### config.mk
export PLATFORM = ihp-sg13g2
export DESIGN_NAME = sop_stream_feeder_flat
export DESIGN_NICKNAME = d
export VERILOG_FILES = /design/src/rtl/sop_pkg.sv /design/src/rtl/sop_stream_feeder_if.sv /design/src/rtl/sop_sample_fifo.sv /design/src/rtl/sop_stream_feeder.sv /design/src/flat_wrapper.sv
export SDC_FILE = /design/constraint.sdc
export NUM_CORES = 1
export LEC_CHECK = 0
export ABC_CLOCK_PERIOD_IN_PS = 900
export BUFFER_PORTS_ARGS = -buffer_cell sg13g2_buf_2
export CORE_MARGIN = 35
export CORE_UTILIZATION = 53
export CTS_BUF_LIST = sg13g2_buf_4 sg13g2_buf_8
export DETAILED_ROUTE_END_ITERATION = 7
export HOLD_SLACK_MARGIN = 0.05
export PLACE_DENSITY_LB_ADDON = 0.3
export SYNTH_ARGS = -nofsm -noshare
export SYNTH_HDL_FRONTEND = slang
export SYNTH_SLANG_ARGS = --single-unit
### constraint.sdc
create_clock -name clk -period 0.9 [get_ports clk]
set_input_delay 0.135 -clock clk [delete_from_list [all_inputs] [get_ports clk]]
set_output_delay 0.135 -clock clk [all_outputs]
set_load 0.02 [all_outputs]
### src/rtl/sop_pkg.sv
// Shared types and constants for the sum-of-products feeder: widths, coefficient
// count, coefficient index type and the feeder FSM state encoding.
package sop_pkg;

    localparam int SOP_WIDTH      = 4;
    localparam int SOP_NUM_COEF   = 4;
    localparam int SOP_FIFO_DEPTH = 4;

    typedef logic [1:0] coef_idx_t;

    typedef enum logic [1:0] {
        UNCFG       = 2'd0,
        RUN         = 2'd1,
        COMMIT_WAIT = 2'd2
    } sop_state_t;

endpackage : sop_pkg

### src/rtl/sop_stream_feeder_if.sv
// Sample-in / tuple-out handshake bundle of the feeder. The master side is the
// feeder itself; the slave side is its environment (source and SOP stage).
interface sop_stream_feeder_if
    import sop_pkg::*;
#(
    parameter int WIDTH = SOP_WIDTH
);

    logic             in_valid;
    logic             in_ready;
    logic [WIDTH-1:0] in_data;

    logic             out_valid;
    logic             out_ready;
    logic [WIDTH-1:0] DATA_IN;
    logic [WIDTH-1:0] C0;
    logic [WIDTH-1:0] C1;
    logic [WIDTH-1:0] C2;
    logic [WIDTH-1:0] C3;

    modport master (
        input  in_valid,
        input  in_data,
        output in_ready,
        output out_valid,
        input  out_ready,
        output DATA_IN,
        output C0,
        output C1,
        output C2,
        output C3
    );

    modport slave (
        output in_valid,
        output in_data,
        input  in_ready,
        input  out_valid,
        output out_ready,
        input  DATA_IN,
        input  C0,
        input  C1,
        input  C2,
        input  C3
    );

endinterface : sop_stream_feeder_if

### src/rtl/sop_sample_fifo.sv
// Synchronous sample FIFO with occupancy counter; FIFO_DEPTH must be a power of 2.
// Push is ignored when full, pop is ignored when empty.
module sop_sample_fifo #(
    parameter int WIDTH      = 4,
    parameter int FIFO_DEPTH = 4
) (
    input  logic             clk,
    input  logic             rst,
    input  logic             push,
    input  logic [WIDTH-1:0] push_data,
    input  logic             pop,
    output logic [WIDTH-1:0] head,
    output logic             full,
    output logic             empty
);

    localparam int AW = (FIFO_DEPTH > 1) ? $clog2(FIFO_DEPTH) : 1;

    logic [WIDTH-1:0] mem [FIFO_DEPTH];
    logic [AW-1:0]    wr_ptr;
    logic [AW-1:0]    rd_ptr;
    logic [AW:0]      count;
    logic             do_push;
    logic             do_pop;

    assign do_push = push && !full;
    assign do_pop  = pop && !empty;
    assign full    = (count == (AW+1)'(FIFO_DEPTH));
    assign empty   = (count == '0);
    assign head    = mem[rd_ptr];

    // Storage carries data only, so it is left out of reset
    always_ff @(posedge clk) begin
        if (do_push) begin
            mem[wr_ptr] <= push_data;
        end
    end

    always_ff @(posedge clk or negedge rst) begin
        if (!rst) begin
            wr_ptr <= '0;
            rd_ptr <= '0;
            count  <= '0;
        end else begin
            if (do_push) begin
                wr_ptr <= wr_ptr + 1'b1;
            end
            if (do_pop) begin
                rd_ptr <= rd_ptr + 1'b1;
            end
            case ({do_push, do_pop})
                2'b10:   count <= count + 1'b1;
                2'b01:   count <= count - 1'b1;
                default: count <= count;
            endcase
        end
    end

endmodule : sop_sample_fifo

### src/rtl/sop_stream_feeder.sv
// Feeder for the sum-of-products stage: sample FIFO, shadow/active coefficient
// banks and a tuple output register. Optional handshake counter: SOP_FEEDER_CNT_EN.
module sop_stream_feeder
    import sop_pkg::*;
#(
    parameter int WIDTH      = SOP_WIDTH,
    parameter int FIFO_DEPTH = SOP_FIFO_DEPTH
) (
    input  logic                clk,
    input  logic                rst,
    input  logic                coef_wr_en,
    input  coef_idx_t           coef_addr,
    input  logic [WIDTH-1:0]    coef_wdata,
    input  logic                coef_commit,
    sop_stream_feeder_if.master bus,
    output logic                configured
`ifdef SOP_FEEDER_CNT_EN
    ,
    output logic [15:0]         tuple_cnt
`endif
);

    sop_state_t       state;
    logic             commit_pending;
    logic [WIDTH-1:0] shadow [SOP_NUM_COEF];
    logic [WIDTH-1:0] active [SOP_NUM_COEF];

    logic             fifo_full;
    logic             fifo_empty;
    logic [WIDTH-1:0] fifo_head;
    logic             pop_p0;
    logic             out_free_p0;

    logic             vld_p1;
    logic [WIDTH-1:0] data_p1;
    logic [WIDTH-1:0] coef_p1 [SOP_NUM_COEF];

    sop_sample_fifo #(
        .WIDTH      (WIDTH),
        .FIFO_DEPTH (FIFO_DEPTH)
    ) u_fifo (
        .clk       (clk),
        .rst       (rst),
        .push      (bus.in_valid),
        .push_data (bus.in_data),
        .pop       (pop_p0),
        .head      (fifo_head),
        .full      (fifo_full),
        .empty     (fifo_empty)
    );

    assign bus.in_ready = !fifo_full;
    assign out_free_p0  = !vld_p1 || bus.out_ready;
    assign pop_p0       = (state == RUN) && out_free_p0 && !fifo_empty;

    // Shadow bank: software-facing, never read by the datapath directly
    always_ff @(posedge clk or negedge rst) begin
        if (!rst) begin
            for (int i = 0; i < SOP_NUM_COEF; i++) begin
                shadow[i] <= '0;
            end
        end else if (coef_wr_en) begin
            shadow[coef_addr] <= coef_wdata;
        end
    end

    // ---- stage p0 -> p1: FSM, active bank and tuple output register ----
    always_ff @(posedge clk or negedge rst) begin
        if (!rst) begin
            state          <= UNCFG;
            configured     <= 1'b0;
            commit_pending <= 1'b0;
            vld_p1         <= 1'b0;
            data_p1        <= '0;
            for (int i = 0; i < SOP_NUM_COEF; i++) begin
                active[i]  <= '0;
                coef_p1[i] <= '0;
            end
        end else begin
            case (state)
                UNCFG: begin
                    if (coef_commit) begin
                        for (int i = 0; i < SOP_NUM_COEF; i++) begin
                            active[i] <= shadow[i];
                        end
                        configured <= 1'b1;
                        state      <= RUN;
                    end
                end
                RUN: begin
                    if (out_free_p0) begin
                        if (!fifo_empty) begin
                            vld_p1  <= 1'b1;
                            data_p1 <= fifo_head;
                            for (int i = 0; i < SOP_NUM_COEF; i++) begin
                                coef_p1[i] <= active[i];
                            end
                        end else begin
                            vld_p1 <= 1'b0;
                        end
                    end
                    if (coef_commit) begin
                        commit_pending <= 1'b1;
                        state          <= COMMIT_WAIT;
                    end
                end
                COMMIT_WAIT: begin
                    // Bank swap only once the held tuple is gone; no pop on this edge
                    if (commit_pending && out_free_p0) begin
                        for (int i = 0; i < SOP_NUM_COEF; i++) begin
                            active[i] <= shadow[i];
                        end
                        commit_pending <= 1'b0;
                        vld_p1         <= 1'b0;
                        state          <= RUN;
                    end
                end
                default: begin
                    state <= UNCFG;
                end
            endcase
        end
    end

    assign bus.out_valid = vld_p1;
    assign bus.DATA_IN   = data_p1;
    assign bus.C0        = coef_p1[0];
    assign bus.C1        = coef_p1[1];
    assign bus.C2        = coef_p1[2];
    assign bus.C3        = coef_p1[3];

`ifdef SOP_FEEDER_CNT_EN
    function automatic logic [15:0] sat_inc(input logic [15:0] v);
        return (v == 16'hFFFF) ? v : v + 16'd1;
    endfunction

    always_ff @(posedge clk or negedge rst) begin
        if (!rst) begin
            tuple_cnt <= '0;
        end else if (vld_p1 && bus.out_ready) begin
            tuple_cnt <= sat_inc(tuple_cnt);
        end
    end
`endif

endmodule : sop_stream_feeder

### src/flat_wrapper.sv
// flat-port wrapper written by rule: the top's interface ports become plain ports
module sop_stream_feeder_flat import sop_pkg::*;
#(
    parameter int WIDTH      = SOP_WIDTH,
    parameter int FIFO_DEPTH = SOP_FIFO_DEPTH
)
  (clk, rst, coef_wr_en, coef_addr, coef_wdata, coef_commit, configured, bus_in_valid, bus_in_data, bus_in_ready, bus_out_valid, bus_out_ready, bus_DATA_IN, bus_C0, bus_C1, bus_C2, bus_C3);
  sop_stream_feeder_if #(.WIDTH(WIDTH)) bus_i ();
  input  logic clk;
  input  logic rst;
  input  logic coef_wr_en;
  input  coef_idx_t coef_addr;
  input  logic [WIDTH-1:0] coef_wdata;
  input  logic coef_commit;
  output logic configured;
  input wire logic [$bits(bus_i.in_valid)-1:0] bus_in_valid;
  input wire logic [$bits(bus_i.in_data)-1:0] bus_in_data;
  output wire logic [$bits(bus_i.in_ready)-1:0] bus_in_ready;
  output wire logic [$bits(bus_i.out_valid)-1:0] bus_out_valid;
  input wire logic [$bits(bus_i.out_ready)-1:0] bus_out_ready;
  output wire logic [$bits(bus_i.DATA_IN)-1:0] bus_DATA_IN;
  output wire logic [$bits(bus_i.C0)-1:0] bus_C0;
  output wire logic [$bits(bus_i.C1)-1:0] bus_C1;
  output wire logic [$bits(bus_i.C2)-1:0] bus_C2;
  output wire logic [$bits(bus_i.C3)-1:0] bus_C3;
  assign bus_i.in_valid = bus_in_valid;
  assign bus_i.in_data = bus_in_data;
  assign bus_in_ready = bus_i.in_ready;
  assign bus_out_valid = bus_i.out_valid;
  assign bus_i.out_ready = bus_out_ready;
  assign bus_DATA_IN = bus_i.DATA_IN;
  assign bus_C0 = bus_i.C0;
  assign bus_C1 = bus_i.C1;
  assign bus_C2 = bus_i.C2;
  assign bus_C3 = bus_i.C3;
  sop_stream_feeder #(.WIDTH(WIDTH), .FIFO_DEPTH(FIFO_DEPTH)) u_core (.clk(clk), .rst(rst), .coef_wr_en(coef_wr_en), .coef_addr(coef_addr), .coef_wdata(coef_wdata), .coef_commit(coef_commit), .bus(bus_i), .configured(configured));
endmodule
==> impl_metrics.json, run 1 <==
{
  "status": "complete, but fails checks",
  "violations": "fanout limit, setup timing",
  "synth_area_leaders": "dfrbpq_1, mux2_1, mux4_1",
  "slew_viol_final": 0,
  "ys_ff_latch": 80,
  "cts-root-buf": "buf_4",
  "drt_iter0_markers": 88,
  "die-width_um": 177.5,
  "drcViolationCount": 0,
  "grtUsageTotal_pct": 4.171,
  "hpwl_um": 7127,
  "grt_max_degree": 17,
  "clock_latency_ns": 0.33,
  "cap_violations": 0,
  "wl_um": 9513,
  "r2r-end": "u_core.u_fifo.mem[3][1]$_DFFE_PP_",
  "clkTransAtPathRegs_ns": 0.03,
  "hp-class": "in2async",
  "postRouteAntennaNets": 0,
  "leakage_nw": 260.1,
  "numPortBuffers": 38,
  "die_area_mm2": 0.03151,
  "ir_drop_mv": 17.31,
  "first_global_vias": 2204,
  "skew_ns": 0.005308,
  "clockBufferDepth": 2,
  "numClockSinks": 80,
  "fill_cells": 436,
  "path_buf_inv": 2,
  "critical-path-max-stage-delay_ns": 0.19,
  "path_class": "reg2out",
  "grt-ovfl-total": 0,
  "synth_area_leader_cell": "dfrbpq_1",
  "drive_above_1_share_pct": 28.04,
  "core-area_mm2": 0.01092,
  "cp-end-kind": "output port",
  "yosys-top-cells-count": "dfrbpq_1, mux2_1, nand3_1, nor2_1, inv_1",
  "slew_headroom_pct": 91.16,
  "initial_utilization_pct": 56.07,
  "post-route-period-util_pct": 107.9,
  "synth_area_mm2": 0.006125,
  "dpl.cell_count": 320,
  "reg2reg_from": "u_core.u_fifo.count[0]$_DFFE_PN0P_",
  "syn_avg_cell_area_um2": 26.18,
  "antenna_found_initial": 0,
  "tightest_slew_ns": 0.2217,
  "final_cells": 378,
  "start_kind": "flip-flop",
  "r2r_slack_ns": -0.07,
  "num_vias": 2101,
  "final_nets": 383,
  "wl_per_cell_um": 25.17,
  "cts_buffers": 17,
  "crit_required_ns": 0.76,
  "synth.distinct_cells": 29,
  "seq_area_frac_synth_pct": 63.98,
  "crit_arrival_ns": 0.84,
  "hold_viol_final": 0,
  "num_tap_cells": 0,
  "grt_pass1_wl_um": 14660,
  "r2r_cells": 6,
  "placementRows": 27,
  "grt_setup_unrepaired": "yes",
  "max_freq_mhz": 1030,
  "htreeDepth": 4,
  "synth.most_common_cell": "dfrbpq_1",
  "cp_top_family": "flip-flops",
  "vias_per_cell": 5.558,
  "final.min_clock_period_ns": 0.9707,
  "cp_cell_sequence": "nor2_2 > nand2_2 > buf_8 > buf_16",
  "die_y_um": 177.5,
  "total_power_w": 0.01370,
  "drv_fanout": 1,
  "io_pins": 39,
  "synth_top_area_share_pct": 63.98,
  "synthFlopType": "dfrbpq_1",
  "area_growth_syn_to_layout_pct": 29.15,
  "setup_viol": 38,
  "cts_tree": "built",
  "p_per_area_mw_per_mm2": 1732,
  "drt_first_pass_iters": 4,
  "setup_slack_ns": -0.07068,
  "gp_congestion": 0.4926,
  "crit_fanout": 2,
  "syn_inst": 234,
  "ys_warn_count": 1,
  "crit_slowest_cell": "dfrbpq_2",
  "antenna_cells": 0
}
-- state kept, by name, indices dropped and copies added (netlist names) --
| register | flops |
|---|---|
| u_core.configured | 1 |
| u_core.shadow | 16 |
| u_core.bus.DATA_IN | 4 |
| u_core.u_fifo.mem | 16 |
| u_core.u_fifo.rd_ptr | 2 |
| u_core.state | 2 |
| u_core.bus.C0 | 4 |
| u_core.bus.C2 | 4 |
| u_core.commit_pending | 1 |
| u_core.u_fifo.count | 3 |
| u_core.u_fifo.wr_ptr | 2 |
| u_core.bus.C1 | 4 |
| u_core.bus.C3 | 4 |
| u_core.active | 16 |
| u_core.bus.out_valid | 1 |
-- worst max-delay path by stage --
| stage | start | end | slack (ns) | cells after the start |
|---|---|---|---|---|
| 2_1_floorplan | u_core.bus.out_valid$_DFFE_PN0P_ | u_core.active[0]$_DFFE_PN0P_ | -0.07 | 5 |
| 3_3_place_gp | bus_out_ready | u_core.active[1]$_DFFE_PN0P_ | -0.06 | 6 |
| 3_5_place_dp | bus_out_ready | u_core.active[2]$_DFFE_PN0P_ | -0.07 | 6 |
| 4_1_cts | u_core.u_fifo.count[1]$_DFFE_PN0P_ | bus_in_ready | -0.09 | 4 |
| 5_1_grt | u_core.u_fifo.count[0]$_DFFE_PN0P_ | bus_in_ready | -0.14 | 4 |
| 6_report | u_core.u_fifo.count[0]$_DFFE_PN0P_ | bus_in_ready | -0.07 | 4 |
-- layout make-up --
class	count	area (µm²)	area share [%]
Inverter	8	43.55	0.5505
Clock inverter	13	70.76	0.8945
Sequential cell	80	3928	49.66
Tie cell	16	116.1	1.468
Timing Repair Buffer	107	1292	16.33
Clock buffer	17	391.9	4.954
Multi-Input combinational cell	137	2068	26.15
-- layer usage --
layer / share of wire, % / routed length, µm / GRT usage [%] / vias to the layer above
Metal2: 55 / 5211 / 10.30 / 911
Metal5: 0 / 0 / 0 / -
Metal3: 44 / 4206 / 6.753 / 25
Metal1: - / - / - / 1165
Metal4: 1.0 / 95 / 0 / 0
-- what timing repair did --
action,CTS,global route
cloned,0,0
hold endpoints to repair,34,0
setup endpoints to repair,29,59
pin swaps,5,5
setup buffers,11,8
hold buffers,10,0
gates resized for setup,11,21
-- worst reg2reg max path: cells and delay by family (launching register included) --
family	cells	stage delay, ns
multiplexers	1	0.18
AND/OR/NAND/NOR	3	0.32
flip-flops	1	0.19
buffers and inverters	2	0.16
-- through the flow --
step / hold slack (ns) / setup WS [ns] / utilization [%] / area [µm²] / setup TNS (ns)
3_3_place_gp: 0.2767 / -0.05634 / 63.13 / 6897 / -0.6881
6_report: 0.06660 / -0.07068 / 72.41 / 7911 / -1.437
2_1_floorplan: 0.2320 / -0.06826 / - / 6247 / -1.204
3_5_place_dp: 0.2964 / -0.07137 / 63.13 / 6897 / -1.186
4_1_cts: 0.05944 / -0.08817 / 70.25 / 7675 / -1.670
5_1_grt: 0.05176 / -0.1384 / 72.41 / 7911 / -4.314
-- power by group --
| part | switching [W] | total [W] | internal (W) |
|---|---|---|---|
| registers | 0.000548 | 0.00749 | 0.00694 |
| clock network | 0.000921 | 0.00230 | 0.00138 |
| logic | 0.00146 | 0.00392 | 0.00245 |
-- placed cells by master (no fill, tap or decap), types with 4 or more instances in the layout --
| master | count |
|---|---|
| dfrbpq_1 | 75 |
| mux2_1 | 61 |
| buf_2 | 43 |
| buf_1 | 34 |
| buf_8 | 28 |
| inv_1 | 21 |
| tiehi | 16 |
| dlygate4sd3_1 | 10 |
| nand3_1 | 9 |
| nor2_1 | 8 |
| mux2_2 | 7 |
| a21oi_1 | 6 |
| buf_4 | 6 |
| o21ai_1 | 5 |
| dfrbpq_2 | 5 |
| nand2_1 | 4 |
| mux4_1 | 4 |
-- logic make-up (layout without fill, tap and decap cells) --
group                     count (synthesis)  count (layout)  synth area share, %
and+or+nand+nor                          44              44                6.576
muxes                                    72              72                22.84
other                                     1              16               0.1185
xor gates and xnor gates                  4               4               0.9479
buffers and inverters                    16             145                2.725
AOI/OAI and AO/OA                        17              17                2.813
DFF                                      80              80                63.98
Note: power is estimated with default switching activity, not from simulation.
==> run 2, diff against run 1 <==
CORE_ASPECT_RATIO = 2   (was not set)
==> run 2 against run 1 <==
The run still ends with fanout limit, setup timing unresolved. Clock skew grew 0.0024 ns. Global-route usage increased by 0.23 points. Combinational power decreased by 6.1%. First-iteration DRC count is 9.1% lower. Final cell count decreased by 5.0%. Critical path type is now reg2reg. Largest cell class unchanged. Highest routed layer unchanged.
==> impl_metrics.json, run 2 (same netlist as run 1, synthesis figures left out) <==
{
  "start_kind": "flip-flop",
  "reg_top3": "u_core.active (16), u_core.shadow (16), u_core.u_fifo.mem (16)",
  "cp_top_family": "simple AND/OR/NAND/NOR gates",
  "area_growth_syn_to_layout_pct": 24.20,
  "grt_pass1_wl_um": 15380,
  "slew_viol_final": 0,
  "skew_ns": 0.007706,
  "post-route-util_pct": 68.05,
  "numPortBuffers": 38,
  "wl_um": 10020,
  "cts_buffers": 17,
  "final_common_cell": "dfrbpq_1",
  "first_global_vias": 2242,
  "setup_tns_ns": -0.0008992,
  "leakage_nw": 284.1,
  "drive_above_1_share_pct": 28.41,
  "final_nets": 364,
  "cp-end-kind": "flip-flop",
  "path_buf_inv": 2,
  "hp-class": "in2reg",
  "drv_fanout": 1,
  "hold_viol_final": 0,
  "drt_first_pass_iters": 4,
  "grt_max_degree": 17,
  "cts_tree": "built",
  "cap_violations": 0,
  "fill_cells": 497,
  "grtUsageTotal_pct": 4.400,
  "regArea_mm2": 0.003928,
  "tightest_slew_ns": 0.2511,
  "grt-ovfl-total": 0,
  "multi_input_area_mm2": 0.002061,
  "path_class": "reg2reg",
  "die-width_um": 146.0,
  "die_area_mm2": 0.03242,
  "num_tap_cells": 0,
  "vias_per_cell": 5.880,
  "drt_iter0_markers": 80,
  "status": "complete, but fails checks",
  "cts-root-buf": "buf_8",
  "grt_setup_unrepaired": "yes",
  "placementRows": 39,
  "clkTransAtPathRegs_ns": 0.03,
  "clockBufferDepth": 2,
  "wl_per_cell_um": 27.92,
  "crit_slowest_cell": "dfrbpq_2",
  "die_y_um": 222.0,
  "postRouteAntennaNets": 0,
  "ir_drop_mv": 12.19,
  "crit_required_ns": 1.01,
  "crit_arrival_ns": 1.01,
  "slew_headroom_pct": 89.99,
  "numClockSinks": 80,
  "io_pins": 39,
  "critical-path-max-stage-delay_ns": 0.19,
  "hpwl_um": 7953,
  "violations": "fanout limit, setup timing",
  "setup_slack_ns": -0.0008992,
  "antenna_found_initial": 0,
  "gp_congestion": 0.4895,
  "htreeDepth": 4,
  "clock_latency_ns": 0.23,
  "final.min_clock_period_ns": 0.9009,
  "layout_common_cells": "dfrbpq_1, mux2_1, buf_2",
  "antenna_cells": 0,
  "cp_cell_sequence": "nand2b_1 > nor3_2 > buf_8 > buf_1 > mux2_1",
  "core-area_mm2": 0.01118,
  "num_vias": 2111,
  "setup_viol": 1,
  "crit_fanout": 6,
  "holdBufCountCts": 0,
  "drcViolationCount": 0,
  "post-route-period-util_pct": 100.1,
  "initial_utilization_pct": 54.79,
  "p_per_area_mw_per_mm2": 1781,
  "max_freq_mhz": 1110
}
==> run 2: cell type report <==
| type | instances | area share, % |
|---|---|---|
| repair buffers | 88 | 12.95 |
| flip-flops and latches | 80 | 51.63 |
| inverters | 8 | 0.5962 |
| clock inverters | 13 | 0.9301 |
| multi-input cells | 137 | 27.09 |
| clock buffers | 17 | 5.271 |
| tie cells | 16 | 1.526 |
==> run 2: repair_timing <==
item,4_1_cts,5_1_grt
setup buffers,5,1
gates resized for setup,12,5
endpoints found under the setup margin,26,43
pin swaps,1,2
hold endpoints to repair,0,0
==> run 2: worst register-to-register path, stage delays in order, from the launching register on <==
cell      delay [ns]
dfrbpq_2        0.19
nand2b_1        0.12
nor3_2          0.11
buf_8           0.12
buf_1           0.08
mux2_1          0.15
==> run 2: layer usage <==
layer   routed length, µm  global-route usage, %  share of wire, %  vias up
Metal5                  0                      0                 0        -
Metal4                278                 0.1526               2.8        0
Metal3               4045                  6.524                40       45
Metal2               5698                  11.52                57      934
Metal1                  -                      -                 -     1132
==> run 2: power by group <==
group / total, W / switching (W) / internal [W]
sequential: 0.00752 / 0.000579 / 0.00694
combinational: 0.00368 / 0.00143 / 0.00225
clock: 0.00235 / 0.000931 / 0.00142
==> run 2: final timing paths <==
path | from | end | slack, ns | cells after the start
max reg2reg | u_core.state[1]$_DFFE_PN0P_ | u_core.bus.C3[3]$_DFFE_PN0P_ | -0.0009 | 5
max | u_core.state[1]$_DFFE_PN0P_ | u_core.bus.C3[3]$_DFFE_PN0P_ | -0.0009 | 5
max in group asynchronous | rst | u_core.u_fifo.count[0]$_DFFE_PN0P_ | 0.43 | 3
min reg2reg | u_core.configured$_DFFE_PN0P_ | u_core.configured$_DFFE_PN0P_ | 0.29 | 2
min | bus_in_data[1] | u_core.u_fifo.mem[3][1]$_DFFE_PP_ | 0.12 | 2
min in group asynchronous | rst | u_core.shadow[4]$_DFFE_PN0P_ | 0.26 | 2
==> run 2: per-stage QoR <==
step	cell area, µm²	power, W	worst slack, ns	cells	hold slack (ns)
after floorplan	6247	0.009827	-0.06826	249	0.2320
final	7608	0.01355	-0.0008992	359	0.1200
after global placement	6949	0.01094	-0.03631	323	0.2715
after CTS	7573	0.01363	-0.01201	358	0.1059
after detailed placement	6949	0.01106	-0.04778	323	0.2822
after global routing	7608	0.01419	-0.03136	359	0.09233
==> run 3, diff against run 2 <==
ABC_CLOCK_PERIOD_IN_PS = 800   (was 900)
CORE_UTILIZATION = 54   (was 53)
SYNTH_HIERARCHICAL = 1   (was not set)
clock period = 0.8 ns   (was 0.9 ns; I/O delays follow)
==> run 3 against run 2 <==
The run still ends with fanout limit, setup timing unresolved. Register-to-register slack worse by 0.16 ns. Critical path depth up 2. Sequential power up 14%. Hold slack worse by 0.015 ns. Via count up 37%. Routed wire length up 22%. Clock-buffer cell count unchanged.
==> impl_metrics.json, run 3 <==
{
  "status": "complete, but fails checks",
  "violations": "fanout limit, setup timing",
  "syn_avg_cell_area_um2": 21.45,
  "hp-class": "in2reg",
  "area_growth_syn_to_layout_pct": 26.76,
  "grt-ovfl-total": 0,
  "die-width_um": 150.8,
  "start_kind": "flip-flop",
  "cts_tree": "built",
  "ys_warn_count": 5,
  "antenna_found_initial": 0,
  "grt_setup_unrepaired": "yes",
  "yosys-top-cells-count": "dfrbpq_1, mux2_1, inv_1",
  "ir_drop_mv": 13.85,
  "seq_area_frac_synth_pct": 55.53,
  "numPortBuffers": 38,
  "synth_area_leaders": "dfrbpq_1, mux2_1, a221oi_1",
  "drt_first_pass_iters": 4,
  "wl_per_cell_um": 25.52,
  "setup_slack_ns": -0.1611,
  "swShare_pct": 24.70,
  "final.min_clock_period_ns": 0.9611,
  "post-route-period-util_pct": 120.1,
  "clkTransAtPathRegs_ns": 0.03,
  "layout_common_cells": "dfrbpq_1, buf_2, mux2_1",
  "p_comb_share_pct": 36.4,
  "htreeDepth": 4,
  "io_pins": 39,
  "holdBufCountCts": 0,
  "dpl.cell_count": 428,
  "synthFlopType": "dfrbpq_1",
  "wl_um": 12220,
  "vias_per_cell": 6.033,
  "final_nets": 482,
  "die_area_mm2": 0.03495,
  "synth.distinct_cells": 34,
  "p_per_area_mw_per_mm2": 1962,
  "drt_iter0_markers": 131,
  "num_vias": 2890,
  "ys_ff_latch": 80,
  "synth_area_mm2": 0.007058,
  "first_global_vias": 2843,
  "leakage_nw": 319.1,
  "core-area_mm2": 0.01280,
  "synth.most_common_cell": "dfrbpq_1",
  "numClockSinks": 80,
  "slew_viol_final": 0,
  "drive_above_1_share_pct": 27.35,
  "cts_buffers": 17,
  "reg_top3": "u_core/active (16), u_core/shadow (16), u_core/u_fifo/mem (16)",
  "power.switching_w": 0.004336,
  "post-route-util_pct": 69.88,
  "syn_inst": 329,
  "clockBufferDepth": 2,
  "die_y_um": 231.7,
  "synth_top_area_share_pct": 55.53,
  "path_class": "reg2reg",
  "antenna_cells": 0,
  "grt_max_degree": 17,
  "final_common_cell": "dfrbpq_1",
  "cts-root-buf": "buf_8",
  "grtUsageTotal_pct": 4.895,
  "skew_ns": 0.003961,
  "drv_fanout": 1,
  "setup_viol": 61,
  "gp_congestion": 0.4954,
  "postRouteAntennaNets": 0,
  "final_cells": 479,
  "crit_fanout": 5,
  "max_freq_mhz": 1041,
  "final_cell_area_mm2": 0.008947,
  "clock_latency_ns": 0.23,
  "placementRows": 42,
  "p_int_w": 0.01322,
  "hpwl_um": 9618,
  "clock_power_share_pct": 15.0,
  "hold_viol_final": 0,
  "whs_ns": 0.1051,
  "drcViolationCount": 0,
  "place_area_mm2": 0.008002,
  "cap_violations": 0,
  "crit_required_ns": 0.90,
  "slew_headroom_pct": 86.61,
  "num_tap_cells": 0,
  "power_frac_seq_pct": 48.7,
  "crit_arrival_ns": 1.06,
  "synth_area_leader_cell": "dfrbpq_1",
  "tightest_slew_ns": 0.3358,
  "cp-end-kind": "flip-flop",
  "initial_utilization_pct": 55.13,
  "grt_pass1_wl_um": 19020
}
[run 3: path summary, 6_finish.rpt]
check	start	to	slack [ns]	depth (start not counted)
worst min register to register	u_core/configured$_DFFE_PN0P_	u_core/configured$_DFFE_PN0P_	0.29	1
worst max-delay path	u_core/bus.out_valid$_DFFE_PN0P_	u_core/u_fifo/count[1]$_DFFE_PN0P_	-0.16	7
max in group asynchronous	rst	u_core/commit_pending$_DFFE_PN0P_	0.37	3
worst max register to register	u_core/bus.out_valid$_DFFE_PN0P_	u_core/u_fifo/count[1]$_DFFE_PN0P_	-0.16	7
min in group asynchronous	rst	u_core/active[15]$_DFFE_PN0P_	0.22	2
worst min-delay path	coef_wdata[3]	u_core/shadow[15]$_DFFE_PN0P_	0.11	2
[run 3: power by group through the flow]
stage                     logic [W]  clock network, W  registers (W)
final                       0.00638           0.00263        0.00854
after global routing        0.00686           0.00287        0.00872
after CTS                   0.00592           0.00270        0.00855
after detailed placement    0.00554                 0        0.00859
after global placement      0.00539                 0        0.00853
after floorplan             0.00392                 0        0.00872
[run 3: repair_timing]
action / in CTS / in global routing
endpoints found under the setup margin: 62 / 65
cloned: 0 / 0
pin swaps: 8 / 13
setup buffers: 17 / 5
resized for setup: 16 / 28
[run 3: cell type report]
class,instances,area [µm²]
fill,559,3856
clock buffer,17,401.0
timing repair buffer,129,1597
clock inverter,15,81.65
tie,16,116.1
sequential,80,3930
inverter,24,134.3
multi-input combinational,198,2687
[run 3: logic make-up (layout without fill, tap and decap cells)]
group                  count (synthesis)  after routing  synth area share, %
other                                  1             16               0.1028
multiplexers                          58             58                16.04
AND/OR/NAND/NOR                       86             86                12.31
flip-flops                            80             80                55.53
buffers and inverters                 50            185                6.787
AO/OA/AOI/OAI                         48             48                7.987
XOR/XNOR                               6              6                1.234
[run 3: metal layers]
| metal | vias up | GRT usage, % | wire length, µm |
|---|---|---|---|
| Metal5 | - | 0 | 0 |
| Metal4 | 0 | 0.08788 | 447 |
| Metal3 | 79 | 6.887 | 4659 |
| Metal1 | 1516 | - | - |
| Metal2 | 1295 | 13.17 | 7114 |
[run 3: critical path, cell delays in order, from the launching register on]
cell	delay (ns)
dfrbpq_2	0.19
nor2b_2	0.09
nor3_2	0.12
buf_2	0.13
buf_8	0.08
nand2b_1	0.05
o21ai_1	0.10
a21oi_1	0.08
[run 3: per-stage QoR]
stage / setup TNS (ns) / power (W) / worst slack (ns)
4_1_cts: -5.841 / 0.01717 / -0.1450
2_1_floorplan: -5.001 / 0.01264 / -0.3265
3_3_place_gp: -5.504 / 0.01392 / -0.1544
3_5_place_dp: -6.875 / 0.01413 / -0.1906
6_report: -6.222 / 0.01755 / -0.1611
5_1_grt: -9.180 / 0.01845 / -0.2194
